This design was run with a modified .lib file in place of the original IHP SG13G2 PDK's. Gate delays, capacitances and power were changed (see the excerpt below), so these are not the results of the original IHP SG13G2. The PDK's .lef, .gds and wire RC files are unchanged.

File: src/rtl/seq_detect_param.sv
`timescale 1ns/1ps
`default_nettype none
// ============================================================================
//  Module   : seq_detect_param
//  Purpose  : Parametrised serial pattern detector with runtime-loadable
//             pattern, selectable overlapping / non-overlapping matching,
//             Mealy and Moore match outputs and a saturating match counter.
//  Ports    :
//    clk        in   system clock, rising edge
//    res        in   asynchronous active-high reset
//    en         in   sample enable, INP is consumed only when en=1
//    INP        in   serial data bit (pattern MSB arrives first)
//    overlap    in   1 = overlapping matches, 0 = history cleared on match
//    pat_load   in   load pat_in as the new pattern on the next edge
//    pat_in     in   [PAT_W-1:0] new pattern value
//    cnt_clr    in   synchronous clear of match_cnt (wins over a match)
//    OUT_MEALY  out  combinational match for the current INP
//    OUT_MOORE  out  registered match, one cycle after OUT_MEALY
//    match_cnt  out  [CNT_W-1:0] saturating match count
//    cnt_sat    out  high while match_cnt is all ones
//  Revision : 1.0  initial release
// ============================================================================
module seq_detect_param #(
  parameter int               PAT_W   = 4,
  parameter logic [PAT_W-1:0] PATTERN = 4'b0001,
  parameter int               CNT_W   = 8
) (
  input  logic             clk,
  input  logic             res,
  input  logic             en,
  input  logic             INP,
  input  logic             overlap,
  input  logic             pat_load,
  input  logic [PAT_W-1:0] pat_in,
  input  logic             cnt_clr,
  output logic             OUT_MEALY,
  output logic             OUT_MOORE,
  output logic [CNT_W-1:0] match_cnt,
  output logic             cnt_sat
);

  // fill counts valid history bits and tops out at PAT_W-1, so
  // clog2(PAT_W) bits are always enough (PAT_W=2 -> 1 bit, 16 -> 4 bits).
  localparam int               FILL_W   = $clog2(PAT_W);
  localparam logic [FILL_W-1:0] FILL_MAX = FILL_W'(PAT_W - 1);

  logic [PAT_W-1:0]  pat_q,   pat_d;
  logic [PAT_W-2:0]  hist_q,  hist_d;
  logic [FILL_W-1:0] fill_q,  fill_d;
  logic              moore_q, moore_d;
  logic [CNT_W-1:0]  cnt_q,   cnt_d;

  // Full candidate window: stored history plus the bit on the wire now.
  // Its low PAT_W-1 bits are also the shifted history, which keeps the
  // PAT_W=2 case free of a zero-width slice.
  logic [PAT_W-1:0]  w_window;
  logic              w_match_now;
  logic              w_cnt_full;

  assign w_window    = {hist_q, INP};
  assign w_match_now = en & ~pat_load & (fill_q == FILL_MAX) & (w_window == pat_q);
  assign w_cnt_full  = &cnt_q;

  // --------------------------------------------------------------------------
  // Next-state logic
  // --------------------------------------------------------------------------
  always_comb begin
    pat_d   = pat_q;
    hist_d  = hist_q;
    fill_d  = fill_q;
    // w_match_now is already forced low by pat_load and en=0, so the Moore
    // output clears on those edges without extra terms.
    moore_d = w_match_now;

    if (pat_load) begin
      pat_d  = pat_in;
      hist_d = '0;
      fill_d = '0;
    end else if (en) begin
      if (w_match_now && !overlap) begin
        // Non-overlapping: the next match needs PAT_W fresh bits.
        hist_d = '0;
        fill_d = '0;
      end else begin
        hist_d = w_window[PAT_W-2:0];
        if (fill_q != FILL_MAX) begin
          fill_d = fill_q + FILL_W'(1);
        end
      end
    end
  end

  always_comb begin
    cnt_d = cnt_q;
    if (cnt_clr) begin
      cnt_d = '0;
    end else if (w_match_now && !w_cnt_full) begin
      cnt_d = cnt_q + CNT_W'(1);
    end
  end

  // --------------------------------------------------------------------------
  // State registers
  // --------------------------------------------------------------------------
  always_ff @(posedge clk or posedge res) begin
    if (res) begin
      pat_q   <= PATTERN;
      hist_q  <= '0;
      fill_q  <= '0;
      moore_q <= 1'b0;
      cnt_q   <= '0;
    end else begin
      pat_q   <= pat_d;
      hist_q  <= hist_d;
      fill_q  <= fill_d;
      moore_q <= moore_d;
      cnt_q   <= cnt_d;
    end
  end

  // --------------------------------------------------------------------------
  // Outputs
  // --------------------------------------------------------------------------
  assign OUT_MEALY = w_match_now;
  assign OUT_MOORE = moore_q;
  assign match_cnt = cnt_q;
  assign cnt_sat   = w_cnt_full;

endmodule
`default_nettype wire

File: config.mk
export PLATFORM = ihp-sg13g2
export DESIGN_NAME = seq_detect_param
export DESIGN_NICKNAME = d
export VERILOG_FILES = /design/src/rtl/seq_detect_param.sv
export SDC_FILE = /design/constraint.sdc
export NUM_CORES = 1
export LEC_CHECK = 0
export BUFFER_PORTS_ARGS = -buffer_cell sg13g2_buf_2
export CAP_MARGIN = 20
export CORE_MARGIN = 25
export CORE_UTILIZATION = 25
export CTS_BUF_LIST = sg13g2_buf_4
export DETAILED_ROUTE_END_ITERATION = 6
export LIB_FILES = /design/modified/sg13g2_stdcell_typ_1p20V_25C.lib
export PLACE_DENSITY = 0.41
export SLEW_MARGIN = 20
export SYNTH_ARGS = -nofsm -noshare
export SYNTH_HDL_FRONTEND = slang
export SYNTH_SLANG_ARGS = --single-unit
File: constraint.sdc
create_clock -name clk -period 1 [get_ports clk]
set_clock_uncertainty 0.15 [all_clocks]
set_input_delay 0.15 -clock clk [delete_from_list [all_inputs] [get_ports clk]]
set_output_delay 0.15 -clock clk [all_outputs]
set_load 0.005 [all_outputs]
File: ihp-sg13g2_excerpts/config.mk
# From ihp-sg13g2/config.mk (excerpt)
# The design's config.mk overrides what is set with ?=.
export DONT_USE_CELLS += \
sg13g2_lgcp_1 \
sg13g2_sighold \
sg13g2_slgcp_1 \
sg13g2_dfrbp_2
export MIN_ROUTING_LAYER    ?= Metal2
export MAX_ROUTING_LAYER    ?= Metal5
File: ihp-sg13g2_excerpts/tech.lef
# From ihp-sg13g2/lef/sg13g2_tech.lef (excerpt)
LAYER Metal1
  TYPE ROUTING ;
  DIRECTION HORIZONTAL ;
  PITCH 0.42 ;
  WIDTH 0.16 ;
END Metal1
LAYER Metal2
  TYPE ROUTING ;
  DIRECTION VERTICAL ;
  PITCH 0.48 ;
  WIDTH 0.20 ;
END Metal2
LAYER Metal3
  TYPE ROUTING ;
  DIRECTION HORIZONTAL ;
  PITCH 0.42 ;
  WIDTH 0.20 ;
END Metal3
LAYER Metal4
  TYPE ROUTING ;
  DIRECTION VERTICAL ;
  PITCH 0.48 ;
  WIDTH 0.20 ;
END Metal4
LAYER Metal5
  TYPE ROUTING ;
  DIRECTION HORIZONTAL ;
  PITCH 0.42 ;
  WIDTH 0.20 ;
END Metal5
# From ihp-sg13g2/lef/sg13g2_stdcell.lef (excerpt)
SITE CoreSite
  CLASS CORE ;
  SIZE 0.48 BY 3.78 ;
END CoreSite
File: ihp-sg13g2_excerpts/setRC.tcl
# From ihp-sg13g2/setRC.tcl (excerpt)
# kohm/um and pF/um, for estimates until the routed wires are extracted.
set_layer_rc -layer Metal2 -resistance 2.53519E-03 -capacitance 1.69121E-04
set_layer_rc -layer Metal3 -resistance 1.54329E-03 -capacitance 1.82832E-04
set_layer_rc -layer Metal4 -resistance 6.31424E-04 -capacitance 1.66454E-04
set_layer_rc -layer Metal5 -resistance 6.84051E-04 -capacitance 8.57431E-05
set_wire_rc -signal -resistance 2.07259E-03 -capacitance 1.73072E-04
set_wire_rc -clock -resistance 2.48603E-03 -capacitance 1.44812E-04
File: ihp-sg13g2_excerpts/modified/cells.lib
/* Modified .lib (not the original IHP SG13G2 values) */
/* An excerpt, not the whole library; the values are the modified ones that the flow read. Cells:
   for some kinds of gate, the type with the most total area after synthesis (run 1). It also covers
   part of the worst setup path after layout (run 1). Delay tables are given for some arcs of that
   path, cut to the rows and columns near its slews and loads. Where several tables fit an arc's
   edges, the slowest sets its delay; tables that set no delay on this path are left out. Further
   tables are examples, with their first few index points only. Everything else is left out. */
/* /design/modified/sg13g2_stdcell_typ_1p20V_25C.lib (modified) */
library (sg13g2_stdcell_typ_1p20V_25C) {
  delay_model : table_lookup;
  capacitive_load_unit (1,pf);
  leakage_power_unit : "1pW";
  time_unit : "1ns";
  voltage_unit : "1V";
  nom_voltage : 1.2;
  power_lut_template (POWER_7x7ds1) {
    variable_1 : input_transition_time;
    variable_2 : total_output_net_capacitance;
  }
  lu_table_template (TIMING_DELAY_7x7ds1) {
    variable_1 : input_net_transition;
    variable_2 : total_output_net_capacitance;
  }
  power_lut_template (passive_POWER_7x1ds1) {
    variable_1 : input_transition_time;
  }
  cell (sg13g2_a21oi_1) {
    area : 9.072;
    cell_leakage_power : 169.426;
    pin (Y) {
      direction : "output";
      function : "!((A1*A2)+B1)";
      max_capacitance : 0.3;
      timing () {
        related_pin : "A1";
        timing_sense : negative_unate;
        timing_type : combinational;
        cell_rise (TIMING_DELAY_7x7ds1) {
          index_1 ("0.0186, 0.0966");
          index_2 ("0.001, 0.0234");
          values ( \
            "0.0417501, 0.159046", \
            "0.0646565, 0.187934" \
          );
        }
      }
    }
    pin (A1) {
      direction : "input";
      capacitance : 0.00301392;
      rise_capacitance : 0.00298592;
      fall_capacitance : 0.00304192;
    }
    pin (A2) {
      direction : "input";
      capacitance : 0.00304949;
      rise_capacitance : 0.00309582;
      fall_capacitance : 0.00300316;
    }
    pin (B1) {
      direction : "input";
      capacitance : 0.00287829;
      rise_capacitance : 0.0029488;
      fall_capacitance : 0.00280779;
    }
  }
  cell (sg13g2_and4_1) {
    area : 14.5152;
    cell_leakage_power : 372.177;
    pin (X) {
      direction : "output";
      function : "(A*B*C*D)";
      max_capacitance : 0.3;
      timing () {
        related_pin : "A";
        timing_sense : positive_unate;
        timing_type : combinational;
        cell_rise (TIMING_DELAY_7x7ds1) {
          index_1 ("0.0186, 0.0966, 0.174");
          index_2 ("0.001, 0.0234, 0.039");
          values ( \
            "0.117196, 0.202549, 0.249485", \
            "0.148176, 0.234235, 0.281087", \
            "0.173478, 0.260482, 0.307646" \
          );
        }
      }
    }
    pin (A) {
      direction : "input";
      capacitance : 0.00277263;
      rise_capacitance : 0.00275699;
      fall_capacitance : 0.00278827;
    }
    pin (B) {
      direction : "input";
      capacitance : 0.00292007;
      rise_capacitance : 0.0029604;
      fall_capacitance : 0.00287973;
    }
    pin (C) {
      direction : "input";
      capacitance : 0.00291469;
      rise_capacitance : 0.00296591;
      fall_capacitance : 0.00286347;
    }
    pin (D) {
      direction : "input";
      capacitance : 0.00292401;
      rise_capacitance : 0.00298627;
      fall_capacitance : 0.00286173;
    }
  }
  cell (sg13g2_buf_2) {
    area : 9.072;
    pin (X) {
      direction : "output";
      function : "A";
      max_capacitance : 0.6;
      timing () {
        related_pin : "A";
        timing_sense : positive_unate;
        timing_type : combinational;
        cell_rise (TIMING_DELAY_7x7ds1) {
          index_1 ("0.0186, 0.0966");
          index_2 ("0.001, 0.0468");
          values ( \
            "0.068964, 0.155228", \
            "0.115015, 0.202609" \
          );
        }
        cell_fall (TIMING_DELAY_7x7ds1) {
          index_1 ("0.0186, 0.0966");
          index_2 ("0.001, 0.0468");
          values ( \
            "0.0750887, 0.150759", \
            "0.119714, 0.196983" \
          );
        }
      }
    }
    pin (A) {
      direction : "input";
      capacitance : 0.00209541;
      rise_capacitance : 0.0021304;
      fall_capacitance : 0.00206042;
    }
  }
  cell (sg13g2_buf_4) {
    area : 14.5152;
    cell_leakage_power : 553.261;
    pin (X) {
      direction : "output";
      function : "A";
      max_capacitance : 1.2;
    }
    pin (A) {
      direction : "input";
      capacitance : 0.00296172;
      rise_capacitance : 0.00308736;
      fall_capacitance : 0.00283609;
    }
  }
  cell (sg13g2_dfrbpq_1) {
    area : 48.9888;
    cell_leakage_power : 1153.77;
    pin (Q) {
      direction : "output";
      function : "IQ";
      max_capacitance : 0.3;
      timing () {
        related_pin : "CLK";
        timing_sense : non_unate;
        timing_type : rising_edge;
        cell_rise (TIMING_DELAY_7x7ds1) {
          index_1 ("0.0186, 0.0966");
          index_2 ("0.001, 0.0234");
          values ( \
            "0.132865, 0.188323", \
            "0.164801, 0.220747" \
          );
        }
      }
    }
    pin (CLK) {
      direction : "input";
      capacitance : 0.00224344;
      rise_capacitance : 0.00240517;
      fall_capacitance : 0.00205475;
      internal_power () {
        rise_power (passive_POWER_7x1ds1) {
          index_1 ("0.0186, 0.0966");
          values ( \
            "0.00850604, 0.00820859" \
          );
        }
      }
    }
    pin (D) {
      direction : "input";
      capacitance : 0.00114989;
      rise_capacitance : 0.00114172;
      fall_capacitance : 0.00115807;
    }
    pin (RESET_B) {
      direction : "input";
      capacitance : 0.00412019;
      rise_capacitance : 0.00412824;
      fall_capacitance : 0.00411349;
    }
    ff (IQ,IQN) {
      clear : "RESET_B'";
      clocked_on : "CLK";
      next_state : "D";
    }
  }
  cell (sg13g2_inv_1) {
    area : 5.4432;
    cell_leakage_power : 151.838;
    pin (Y) {
      direction : "output";
      function : "!(A)";
      max_capacitance : 0.3;
      timing () {
        related_pin : "A";
        timing_sense : negative_unate;
        timing_type : combinational;
        cell_rise (TIMING_DELAY_7x7ds1) {
          index_1 ("0.0186, 0.0966");
          index_2 ("0.001, 0.0234");
          values ( \
            "0.0220042, 0.0908397", \
            "0.0426217, 0.136296" \
          );
        }
      }
    }
    pin (A) {
      direction : "input";
      capacitance : 0.00229396;
      rise_capacitance : 0.00233536;
      fall_capacitance : 0.00225257;
    }
  }
  cell (sg13g2_mux2_1) {
    area : 18.144;
    cell_leakage_power : 581.36;
    pin (X) {
      direction : "output";
      function : "(!S*A0)+(S*A1)";
      max_capacitance : 0.3;
      timing () {
        related_pin : "A0";
        timing_sense : positive_unate;
        timing_type : combinational;
        cell_rise (TIMING_DELAY_7x7ds1) {
          index_1 ("0.0186, 0.0966");
          index_2 ("0.001, 0.0234");
          values ( \
            "0.0552114, 0.104564", \
            "0.0800298, 0.129615" \
          );
        }
      }
    }
    pin (A0) {
      direction : "input";
      capacitance : 0.00214102;
      rise_capacitance : 0.00217372;
      fall_capacitance : 0.00210832;
    }
    pin (A1) {
      direction : "input";
      capacitance : 0.00222115;
      rise_capacitance : 0.00225371;
      fall_capacitance : 0.00218859;
    }
    pin (S) {
      direction : "input";
      capacitance : 0.00388874;
      rise_capacitance : 0.00392437;
      fall_capacitance : 0.0038531;
    }
  }
  cell (sg13g2_nand3b_1) {
    area : 12.7008;
    cell_leakage_power : 231.381;
    pin (Y) {
      direction : "output";
      function : "!(!A_N*B*C)";
      max_capacitance : 0.3;
    }
    pin (A_N) {
      direction : "input";
      capacitance : 0.0019114;
      rise_capacitance : 0.00193717;
      fall_capacitance : 0.00188563;
    }
    pin (B) {
      direction : "input";
      capacitance : 0.00255686;
      rise_capacitance : 0.00264776;
      fall_capacitance : 0.00246595;
    }
    pin (C) {
      direction : "input";
      capacitance : 0.00257126;
      rise_capacitance : 0.00267559;
      fall_capacitance : 0.00246694;
    }
  }
  cell (sg13g2_nand4_1) {
    area : 10.8864;
    pin (Y) {
      direction : "output";
      function : "!(A*B*C*D)";
      max_capacitance : 0.3;
      timing () {
        related_pin : "D";
        timing_sense : negative_unate;
        timing_type : combinational;
        cell_fall (TIMING_DELAY_7x7ds1) {
          index_1 ("0.0186, 0.0966, 0.174");
          index_2 ("0.001, 0.0234");
          values ( \
            "0.0862746, 0.271326", \
            "0.113146, 0.301584", \
            "0.13156, 0.325973" \
          );
        }
      }
    }
    pin (A) {
      direction : "input";
      capacitance : 0.00246909;
      rise_capacitance : 0.00249612;
      fall_capacitance : 0.00244204;
    }
    pin (B) {
      direction : "input";
      capacitance : 0.00258889;
      rise_capacitance : 0.002672;
      fall_capacitance : 0.00250577;
    }
    pin (C) {
      direction : "input";
      capacitance : 0.002605;
      rise_capacitance : 0.00269904;
      fall_capacitance : 0.00251096;
    }
    pin (D) {
      direction : "input";
      capacitance : 0.00257943;
      rise_capacitance : 0.00268429;
      fall_capacitance : 0.00247458;
    }
  }
  cell (sg13g2_nor2_1) {
    area : 7.2576;
    cell_leakage_power : 116.922;
    pin (Y) {
      direction : "output";
      function : "!(A+B)";
      max_capacitance : 0.3;
      internal_power () {
        related_pin : "B";
        rise_power (POWER_7x7ds1) {
          index_1 ("0.0186, 0.0966, 0.174");
          index_2 ("0.001, 0.0234");
          values ( \
            "0.00178203, 0.00211535", \
            "0.00171549, 0.00191327", \
            "0.00183842, 0.00189563" \
          );
        }
      }
    }
    pin (A) {
      direction : "input";
      capacitance : 0.00234132;
      rise_capacitance : 0.00231938;
      fall_capacitance : 0.00236327;
    }
    pin (B) {
      direction : "input";
      capacitance : 0.00224768;
      rise_capacitance : 0.00230443;
      fall_capacitance : 0.00219091;
    }
  }
  cell (sg13g2_nor2_2) {
    area : 10.8864;
    pin (Y) {
      direction : "output";
      function : "!(A+B)";
      max_capacitance : 0.3;
      timing () {
        related_pin : "A";
        timing_sense : negative_unate;
        timing_type : combinational;
        cell_rise (TIMING_DELAY_7x7ds1) {
          index_1 ("0.0186, 0.0966, 0.174");
          index_2 ("0.001, 0.0234");
          values ( \
            "0.0342733, 0.0923966", \
            "0.0545734, 0.119101", \
            "0.0648936, 0.139835" \
          );
        }
      }
    }
    pin (A) {
      direction : "input";
      capacitance : 0.00446856;
      rise_capacitance : 0.00443335;
      fall_capacitance : 0.00450376;
    }
    pin (B) {
      direction : "input";
      capacitance : 0.00431533;
      rise_capacitance : 0.00442836;
      fall_capacitance : 0.00420228;
    }
  }
  cell (sg13g2_o21ai_1) {
    area : 9.072;
    cell_leakage_power : 198.825;
    pin (Y) {
      direction : "output";
      function : "!((A1+A2)*B1)";
      max_capacitance : 0.3;
      timing () {
        related_pin : "A1";
        timing_sense : negative_unate;
        timing_type : combinational;
        cell_rise (TIMING_DELAY_7x7ds1) {
          index_1 ("0.0186, 0.0966, 0.174");
          index_2 ("0.001, 0.0234");
          values ( \
            "0.0802098, 0.268352", \
            "0.114418, 0.307238", \
            "0.136661, 0.340518" \
          );
        }
      }
    }
    pin (A1) {
      direction : "input";
      capacitance : 0.00384357;
      rise_capacitance : 0.00394917;
      fall_capacitance : 0.00373797;
    }
    pin (A2) {
      direction : "input";
      capacitance : 0.00380828;
      rise_capacitance : 0.0040214;
      fall_capacitance : 0.00359517;
    }
    pin (B1) {
      direction : "input";
      capacitance : 0.00365898;
      rise_capacitance : 0.00376157;
      fall_capacitance : 0.00355639;
    }
  }
  cell (sg13g2_xnor2_1) {
    area : 14.5152;
    cell_leakage_power : 434.33;
    pin (Y) {
      direction : "output";
      function : "!(A^B)";
      max_capacitance : 0.3;
      timing () {
        related_pin : "A";
        timing_sense : positive_unate;
        timing_type : combinational;
        when : "B";
        cell_rise (TIMING_DELAY_7x7ds1) {
          index_1 ("0.0186, 0.0966");
          index_2 ("0.001, 0.0234");
          values ( \
            "0.0546936, 0.105677", \
            "0.0779325, 0.129655" \
          );
        }
      }
      internal_power () {
        related_pin : "B";
        rise_power (POWER_7x7ds1) {
          index_1 ("0.0186, 0.0966");
          index_2 ("0.001, 0.0234");
          values ( \
            "0.00556826, 0.00554512", \
            "0.00533223, 0.00544258" \
          );
        }
      }
    }
    pin (A) {
      direction : "input";
      capacitance : 0.00489096;
      rise_capacitance : 0.00491983;
      fall_capacitance : 0.00486208;
    }
    pin (B) {
      direction : "input";
      capacitance : 0.00442683;
      rise_capacitance : 0.00444536;
      fall_capacitance : 0.0044083;
    }
  }
}
# results with the modified .lib
; ---- Use of the excerpt's cells after synthesis (run 1)
[synth_cells_by_type]
columns = lib_cell, count, area_um2
row1 = dfrbpq_1, 18, 881.8
row2 = xnor2_1, 9, 130.6
row3 = nor2_1, 8, 58.1
row4 = a21oi_1, 6, 54.4
row5 = mux2_1, 3, 54.4
row6 = buf_4, 3, 43.5
row7 = nand3b_1, 3, 38.1
row8 = nand4_1, 3, 32.7
row9 = and4_1, 2, 29.0
row10 = inv_1, 4, 21.8
row11 = o21ai_1, 2, 18.1
row12 = nor2_2, 1, 10.9
row13 = other types (10), 23, 243.1
row14 = all cells, 85, 1616.6

; ---- Cell delays on the worst setup path of the routed design (run 1)
; Loads are pin plus wire capacitance. Wire resistance can move a delay away from a plain table lookup.
[layout_path_start]
kind = reg-to-output
launch_clk_at_ns = 0.2263
[layout_path_arcs]
columns = lib_cell, arc, edge_in_out, wire_delay_in_ns, in_slew_ns, load_cap_pF, arc_delay_ns, t_out_ns
row1 = dfrbpq_1, CLK to Q, rise to rise, 0.0000, 0.0461, 0.0111, 0.1691, 0.3955
row2 = xnor2_1, A to Y, rise to rise, 0.0001, 0.0461, 0.0038, 0.0692, 0.4648
row3 = nand4_1, D to Y, rise to fall, 0.0000, 0.0472, 0.0028, 0.1115, 0.5764
row4 = buf_2, A to X, fall to fall, 0.0000, 0.0758, 0.0117, 0.1258, 0.7022
row5 = nor2_2, A to Y, fall to rise, 0.0002, 0.0391, 0.0092, 0.0616, 0.7639
row6 = buf_2, A to X, rise to rise, 0.0001, 0.0486, 0.0091, 0.1020, 0.8660
[layout_path_end]
arrival_ns = 0.8662
t_required_ns = 0.7000
slack_ns = -0.1662

# results with the modified .lib
==> run metrics, run 1 <==
total power after layout between 1 and 1.5 mW; Via density 5.27; Core Area about 0.0060 mm2; cell at the slowest stage of the critical path dfrbpq_1; required time of the critical path 700 ps; Final Max Slew Viols 0; Power Density between 500 and 600 mW/mm2; post-synth top area cell dfrbpq_1; synthesized netlist cell count 85; data arrival time of the critical path 870 ps; num rows 20; synth top area cells dfrbpq_1, xnor2_1, nor2_1; final standard cell area without fillers 0.00230 mm2; multiplexer share of the synthesized area around 3.4%; fillers about 400; endpoints failing setup 16; register bit total from synthesis 18; achievable clock frequency 0.857 GHz; number of hold violations in the final report 0; pin count of the biggest net entering global routing 9; Vias 801; clock network latency to the later pin of the worst-skew pair 230 ps; post-route setup slack -166 ps; combinational family with the most area after synthesis simple AND/OR/NAND/NOR gates; area grow syn2layout 42.5%; cell chosen for the clock root buf_4; final period utilization 117%; endpoint class of the critical path output pin; part of the Yosys area used for sequential elements 54.5%; synthesized-area fraction occupied by ao, oa, aoi and oai cells 4.49%; max cap viols 0; 1st-iter DRT viols 18; first-pass GRT wire length between 5000 and 6000 um; I/O pin count 22; proportion of layout cells with a drive suffix above 1 29.6%; number of iterations in the first detailed-routing pass 4; class of the most critical hold timing path input pin to register; chip height 130 um; Post-DP HPWL 2580 um; count of non-filler cells in the finished layout 152; TritonCTS clock tree built; number of buffers on the longest clock path 2; Die W 130 um; Total Routed Length 3330 um; number of H-tree branching levels 2; max-fanout violation count 0; number of antenna violations at the first check in global routing 0; starting utilization of the core area 26.8%; unrepaired setup endpoints after global routing true; worst setup path class register to output pin; post-route antenna net violation count 0; relative slew slack between 90% and 100%; post-synthesis share of cell area spent on xor and xnor gates 8.98%; slew at the pin with the worst max-slew slack 213 ps; clk slew on worst S/H paths 50 ps; final worst path period need 1170 ps; placed cell count ~130; final net count 163; worst-path fanout max 2; Worst Path Buf+Inv 2; count of inserted tapcells 0; simple-gate portion of the synthesized area roughly 23%; number of global-route vias before repair just under 900; DRC 0; average cell area after synthesis 19.0 um2; violated checks setup timing; cell family with the largest share of critical-path delay buffers and inverters; Cell Chain, Critical Path xnor2_1 > nand4_1 > buf_2 > nor2_2 > buf_2; number of I/O port buffers 21; most used cells in the layout excluding fill and tap cells buf_1, buf_2, dfrbpq_1; average wire per cell in the routed design 21.9 um; utilization after layout around two fifths; area enclosed by the die boundary 0.0170 mm2; post-synthesis cell area 0.00162 mm2; global-route usage over all layers under 10%; Inserted Clock Buffers 5; number of warnings issued by yosys 1; Yosys top cell area share 54.5%; peak supply drop 0.00298 V; total cell area at the placement stage 0.00194 mm2; number of distinct library cells after synthesis 22; most common library cell in the layout ignoring fill and taps buf_1; leftover overflow at the end of global routing 0; peak per-stage delay on the critical path 170 ps; syn nets 96; final weighted congestion in routability-driven placement 0.469; status finished with violations; critical path startpoint category register; number of sinks handled by clock tree synthesis 18; most used cell along the critical path buf_2; reported leakage power 490 nW; # diodes 0
-- path summary, 6_finish.rpt --
check	start	cells past startpoint	end	slack, ps
setup / recovery	hist_q[1]	5	OUT_MEALY	-170
min in group asynchronous	res	3	match_cnt[1]	160
hold / removal	pat_load	4	pat_q[0]	100
setup reg to reg	hist_q[1]	8	match_cnt[6]	-150
max in group asynchronous	res	3	hist_q[0]	500
hold reg to reg	pat_q[3]	1	pat_q[3]	110
-- report_power, final --
group          switching (mW)  internal (mW)
Sequential            0.00801          0.767
Combinational          0.0445         0.0496
Clock                   0.149          0.150
-- stage by stage --
| stage | setup TNS, ps | hold WS (ps) | setup WS, ps |
|---|---|---|---|
| global route | -2840 | 105 | -241 |
| CTS | -1640 | 94.4 | -171 |
| detailed placement | -1740 | 96.6 | -154 |
| finish | -1480 | 95.9 | -166 |
| floorplan | -17.8 | 44.6 | -17.8 |
| global placement | -1750 | 96.1 | -173 |
-- timing repair --
item                                   CTS  global route
pin swaps                                9             4
resized for setup                       10             8
setup endpoints to repair               15            19
hold buffers                             6             0
endpoints found under the hold margin   13             0
setup buffers                           10             3
-- registers in the layout, indices dropped and copies added (netlist names) --
name,cells
hist_q,3
fill_q,2
OUT_MOORE,1
match_cnt,8
pat_q,4
-- routing by layer --
layer / wire, um / GRT usage, % / vias up
Metal1: - / - / 445
Metal2: 1920 / 7.80 / 350
Metal3: 1390 / 4.28 / 6
Metal4: 18 / 0 / 0
Metal5: 0 / 0 / -
-- area by class of cell --
cell class	instances	area, um2	share of cell area [%]
inverter	4	23.6	1.02
timing repair buffer	64	604	26.2
clock inverter	2	10.9	0.472
clock buffer	5	72.6	3.15
sequential	18	885	38.4
multi-input combinational	59	708	30.7
-- Yosys cell counts --
cell,number
nand2_1,2
nand2b_1,4
and2_1,1
nand3b_1,3
nor2_2,1
and4_1,2
nor3_2,1
mux2_1,3
inv_1,4
nor3_1,4
xnor2_1,9
nor4_1,4
nand3_1,4
dfrbpq_1,18
nand4_1,3
o21ai_1,2
buf_4,3
and3_1,1
nor2_1,8
buf_8,1
a21oi_1,6
xor2_1,1
-- cells by family (layout without fill, tap and decap cells) --
| kind of cell | count (synthesis) | after routing |
|---|---|---|
| compound gates | 8 | 8 |
| xor+xnor | 10 | 10 |
| buf+inv | 8 | 75 |
| flops | 18 | 18 |
| mux | 3 | 3 |
| simple gates | 38 | 38 |
-- tightest hold or removal path, delay by kind of cell --
kind,cells,cell delay [ps]
buffers and inverters,3,220
AOI/OAI and AO/OA,1,70
Power figures use the tool's default switching activity.
==> run 2, diff against run 1 <==
--- a/config.mk
+++ b/config.mk
@@ -5,6 +5,7 @@
 export SDC_FILE = /design/constraint.sdc
 export NUM_CORES = 1
 export LEC_CHECK = 0
+export ABC_AREA = 1
 export BUFFER_PORTS_ARGS = -buffer_cell sg13g2_buf_2
 export CAP_MARGIN = 20
 export CORE_MARGIN = 25
@@ -12,6 +13,7 @@
 export CTS_BUF_LIST = sg13g2_buf_4
 export DETAILED_ROUTE_END_ITERATION = 6
 export LIB_FILES = /design/modified/sg13g2_stdcell_typ_1p20V_25C.lib
+export MAX_ROUTING_LAYER = Metal4
 export PLACE_DENSITY = 0.41
 export SLEW_MARGIN = 20
 export SYNTH_ARGS = -nofsm -noshare
# results with the modified .lib
==> run metrics, run 2 <==
status finished with violations; violated checks setup timing; Internal Power 1.01 mW (+4.3%); 1st-iter DRT viols 39 (+21); post-route setup slack -202 ps (-36.0 ps); area occupied by multi-input gates 749 um2 (+5.9%); register bit total from synthesis 18 (unchanged); area enclosed by the die boundary 0.0175 mm2 (+2.7%); portion of total power attributed to the clock network 24.6% (-1.0 points); final net count 187 (+15%); peak supply drop 0.00359 V (+21%); final weighted congestion in routability-driven placement 0.596 (+27%); primary flip-flop cell chosen by synthesis mapping dfrbpq_1; Vias 855 (+6.7%); TNS Setup -1360 ps (+116 ps); top cells by count, synth nand2_1, dfrbpq_1, inv_1, nor2_1, o21ai_1; Post-DP HPWL 2780 um (+7.6%); starting utilization of the core area 26.1% (-0.79 points); syn nets 120 (+25%); Yosys top cell area share 52.3% (-2.3 points); Power Density 522 mW/mm2 (+2.9%); Via density 4.83 (-8.3%); slew at the pin with the worst max-slew slack 189 ps (-23.4 ps); data arrival time of the critical path 900 ps (+30 ps); sequential cell area in the final layout 887 um2 (+0.20%); num rows 21 (+5.0%); leftover overflow at the end of global routing 0 (unchanged); max-fanout violation count 0 (unchanged); cell chosen for the clock root buf_4; global-route usage over all layers 4.23% (+1.3 points); switching power share of the total 19.2% (+1.9 points); number of global-route vias before repair 945 (+7.9%); required time of the critical path 700 ps (about the same); reported leakage power 535 nW (+9.0%); number of iterations in the first detailed-routing pass 4 (unchanged); post-route antenna net violation count 0 (unchanged); Gate power share 10.7% (+2.6 points); critical path startpoint category register; DR WL Metal3 1610 um (+16%); number of H-tree branching levels 2 (unchanged); average wire per cell in the routed design 20.7 um (-5.5%); max cap viols 0 (unchanged); DRC 0 (unchanged); I/O pin count 22 (unchanged); endpoints failing setup 11 (-5); fillers 453 (+14%); worst setup path class register to output pin; most common library cell in the layout ignoring fill and taps buf_1; synthesized netlist cell count 109 (+28%); Total Routed Length 3670 um (+10%); Min Hold Slack 10.8 ps (-85.1 ps); most used cells in the layout excluding fill and tap cells buf_1, buf_2, nand2_1; Inserted Clock Buffers 5 (unchanged); # diodes 0 (unchanged); Die W 132 um (+1.3%); number of flip-flops in the largest register 8 (unchanged); final worst path period need 1200 ps (+36.0 ps); post-synth top area cell dfrbpq_1; fraction of power consumed by sequential logic 64.7% (-1.6 points); number of buffers on the longest clock path 2 (unchanged); most common cell in the synthesized netlist nand2_1; number of antenna violations at the first check in global routing 0 (unchanged); Core Area 0.00648 mm2 (+7.5%); proportion of layout cells with a drive suffix above 1 31.6% (+2.0 points); switching power summed over all nets 0.240 mW (+19%); class of the most critical hold timing path input pin to register; clk slew on worst S/H paths 50 ps (about the same); synth top area cells dfrbpq_1, nand2_1, nor2_1; average cell area after synthesis 15.5 um2 (-19%); part of the Yosys area used for sequential elements 52.3% (-2.3 points); number of I/O port buffers 21 (unchanged); Final Max Slew Viols 0 (unchanged); Highest Signal Layer Metal4; number of hold violations in the final report 0 (unchanged); number of sinks handled by clock tree synthesis 18 (unchanged); chip height 132 um (+1.3%); area grow syn2layout 41.7%; endpoint class of the critical path output pin; Metal4 layer wire length in the routed design 57 um (+220%); worst slack, placed -91.7 ps (+62.6 ps); wire length on Metal2 2000 um (+3.9%); clock network latency to the later pin of the worst-skew pair 230 ps (about the same); relative slew slack 92.5% (+0.93 points); number of warnings issued by yosys 1 (unchanged); final period utilization 120% (+3.6 points); post-synthesis cell area 0.00169 mm2 (+4.4%); worst-path fanout max 2 (unchanged); pin count of the biggest net entering global routing 9 (unchanged); first-pass GRT wire length 5900 um (+6.5%); count of inserted tapcells 0 (unchanged); TritonCTS clock tree built; unrepaired setup endpoints after global routing true; achievable clock frequency 0.832 GHz (-3.0%); total power after layout 1.25 mW (+6.8%); number of distinct library cells after synthesis 19 (-14%)
-- run 2: power groups by stage --
stage          combinational (mW)  sequential [mW]  clock (mW)
4_1_cts                     0.132            0.806       0.330
3_3_place_gp                0.109            0.814           0
5_1_grt                     0.154            0.809       0.357
6_report                    0.134            0.807       0.307
2_1_floorplan              0.0538            0.817           0
3_5_place_dp                0.112            0.813           0
-- run 2: kinds of logic (layout without fill, tap and decap cells) --
group	Yosys count	in the layout	synth area share, %
and+or+nand+nor	58	58	30.0
DFF	18	18	52.3
buffers and inverters	15	83	5.38
AOI/OAI and AO/OA	11	11	5.91
xor gates and xnor gates	5	5	4.30
muxes	2	2	2.15
-- run 2: timing repair --
action	in CTS	in global routing
resized for setup	10	10
setup endpoints to repair	15	17
hold endpoints to repair	8	0
setup buffers	15	4
hold buffers	5	0
pin swaps	3	5
-- run 2: final timing paths --
kind / slack (ps) / to / cells past startpoint / from
worst min register to register: 110 / match_cnt[7] / 2 / match_cnt[7]
worst min-delay path: 10 / match_cnt[6] / 4 / cnt_clr
max in group asynchronous: 460 / match_cnt[7] / 3 / res
worst max-delay path: -200 / cnt_sat / 5 / match_cnt[1]
worst max register to register: -170 / match_cnt[4] / 9 / match_cnt[1]
min in group asynchronous: 170 / match_cnt[2] / 3 / res
-- run 2: worst max-delay path: stages (launching register included) --
cell      delay, ps
dfrbpq_2        160
nand2_2          60
nor3_2           80
nand3_1         150
nor3_2          110
buf_2           130
-- run 2: through the flow --
| step | utilization [%] | instances | area (um2) |
|---|---|---|---|
| floorplan | - | 109 | 1690 |
| global placement | 32.2 | 158 | 2080 |
| detailed placement | 32.2 | 158 | 2080 |
| CTS | 35.9 | 175 | 2330 |
| global route | 36.9 | 177 | 2390 |
| finish | 36.9 | 177 | 2390 |
-- run 2: per-layer routing --
metal   up-vias  global-route usage (%)
Metal1      495                       -
Metal2      351                    7.40
Metal3        9                    5.05
Metal4        0                       0
Metal5        -                       -
-- run 2: final cells by class --
cell class	instances	share of cell area, %
Multi-Input combinational cell	76	31.3
Clock buffer	5	3.03
Clock inverter	3	0.683
Timing Repair Buffer	61	24.4
Inverter	14	3.41
Sequential cell	18	37.1
==> run 3, diff against run 2 <==
--- a/config.mk
+++ b/config.mk
@@ -12,6 +12,7 @@
 export CORE_UTILIZATION = 25
 export CTS_BUF_LIST = sg13g2_buf_4
 export DETAILED_ROUTE_END_ITERATION = 6
+export HOLD_SLACK_MARGIN = 0.06
 export LIB_FILES = /design/modified/sg13g2_stdcell_typ_1p20V_25C.lib
 export MAX_ROUTING_LAYER = Metal4
 export PLACE_DENSITY = 0.41
# results with the modified .lib
==> run metrics, run 3 (same netlist as run 2, synthesis figures left out) <==
status finished with violations; violated checks setup timing; worst r2r path cells 9 (unchanged); class of the most critical hold timing path input pin to register; reported leakage power 533 nW (-0.36%); clk slew on worst S/H paths 50 ps (about the same); max cap viols 0 (unchanged); cell chosen for the clock root buf_4; placed cell count 158 (unchanged); cell at the slowest stage of the critical path dfrbpq_2; required time of the critical path 700 ps (about the same); Reg2Reg Setup Slack -180 ps (about the same); RR Endpoint match_cnt[4]; chip height 132 um (unchanged); Min Hold Slack 23.4 ps (+12.6 ps); unrepaired setup endpoints after global routing true; number of antenna violations at the first check in global routing 0 (unchanged); peak supply drop 0.00360 V (+0.26%); final net count 189 (+1.1%); most used cells in the layout excluding fill and tap cells buf_1, buf_2, nand2_1; CTS hold repair buffers 7 (+2); first-pass GRT wire length 5970 um (+1.2%); Final Max Slew Viols 0 (unchanged); Inserted Clock Buffers 5 (unchanged); Power Density 517 mW/mm2 (-0.99%); number of I/O port buffers 21 (unchanged); global-route usage over all layers 4.29% (+0.056 points); worst setup path class register to output pin; endpoint class of the critical path output pin; number of sinks handled by clock tree synthesis 18 (unchanged); worst-path fanout max 2 (unchanged); Total Routed Length 3710 um (+1.1%); area occupied by multi-input gates 749 um2 (unchanged); most common library cell in the layout ignoring fill and taps buf_1; I/O pin count 22 (unchanged); average wire per cell in the routed design 20.7 um (about the same); area enclosed by the die boundary 0.0175 mm2 (unchanged); proportion of layout cells with a drive suffix above 1 31.3% (-0.35 points); timing startpoint of the critical path match_cnt[1]; slew at the pin with the worst max-slew slack 189 ps (unchanged); TritonCTS clock tree built; final weighted congestion in routability-driven placement 0.596 (unchanged); number of hold violations in the final report 0 (unchanged); pin count of the biggest net entering global routing 9 (unchanged); num rows 21 (unchanged); Core Area 0.00648 mm2 (unchanged); post-route antenna net violation count 0 (unchanged); number of global-route vias before repair 959 (+1.5%); max-fanout violation count 0 (unchanged); endpoints failing setup 11 (unchanged); relative slew slack 92.5% (unchanged); post-route setup slack -209 ps (-6.49 ps); Die W 132 um (unchanged); Vias 866 (+1.3%); Crit Reg-Reg Startpoint match_cnt[1]; achievable clock frequency 0.827 GHz (-0.54%); critical path startpoint category register; # diodes 0 (unchanged); leftover overflow at the end of global routing 0 (unchanged); number of iterations in the first detailed-routing pass 4 (unchanged); sequential cell area in the final layout 887 um2 (unchanged); final worst path period need 1210 ps (+6.49 ps); number of flip-flops in the largest register 8 (unchanged); final period utilization 121% (+0.65 points); count of inserted tapcells 0 (unchanged); Cell Chain, Critical Path nand2_2 > nor3_2 > nand3_1 > nor3_2 > buf_2; number of buffers on the longest clock path 2 (unchanged); utilization after layout 37.4% (+0.50 points); number of H-tree branching levels 2 (unchanged); clock network latency to the later pin of the worst-skew pair 230 ps (about the same); 1st-iter DRT viols 41 (+5.1%); starting utilization of the core area 26.1% (unchanged); fillers 449 (-0.88%); DRC 0 (unchanged); destination of the critical timing path cnt_sat; count of non-filler cells in the finished layout 179 (+1.1%); most used cell along the critical path nor3_2; TNS Setup -1420 ps (-59.0 ps); data arrival time of the critical path 910 ps (about the same); Post-DP HPWL 2780 um (unchanged); peak per-stage delay on the critical path 160 ps (about the same); area grow syn2layout 43.7%; Via density 4.84 (+0.15%)
## run 3: how the worst min path moves through the flow
stage          cells past startpoint           end  slack, ps    startpoint
4_1_cts                            4     hist_q[2]         10            en
6_report                           4     hist_q[2]         20            en
5_1_grt                            4     hist_q[2]         40            en
2_1_floorplan                      1  match_cnt[3]         50       cnt_clr
3_5_place_dp                       2  match_cnt[7]        100  match_cnt[7]
3_3_place_gp                       2  match_cnt[7]        100  match_cnt[7]
## run 3: repair_timing
item                                   CTS  global route
resized for setup                       10            10
endpoints found under the hold margin   15             4
setup buffers                           15             4
pin swaps                                3             5
setup endpoints to repair               15            17
## run 3: cell type report
cell class / instances / share of cell area (%)
Clock inverter: 3 / 0.674
Multi-Input combinational cell: 76 / 30.9
Sequential cell: 18 / 36.6
Timing Repair Buffer: 63 / 25.4
Inverter: 14 / 3.37
Clock buffer: 5 / 2.99
## run 3: critical path, delay by kind of cell (launching register included)
family	cells	cell delay, ps
buffers and inverters	1	130
DFF	1	160
and+or+nand+nor	4	400
## run 3: layer usage
layer   vias up  share of wire (%)  track usage [%]  routed length, um
Metal5        -                  0                -                  0
Metal4        0                1.6                0                 61
Metal2      358                 54             7.45               2000
Metal3        9                 44             5.15               1640
Metal1      499                  -                -                  -
## run 3: per-stage QoR
step	setup WS [ps]	area [um2]	power, mW
after floorplan	-30.1	1690	0.871
after global placement	-81.1	2080	0.922
after detailed placement	-91.7	2080	0.925
after CTS	-238	2360	1.27
after global routing	-300	2420	1.32
final	-209	2420	1.25
## run 3: power by group
| group | internal (mW) | switching (mW) |
|---|---|---|
| registers | 0.792 | 0.0148 |
| clock network | 0.153 | 0.154 |
| logic | 0.0659 | 0.0718 |
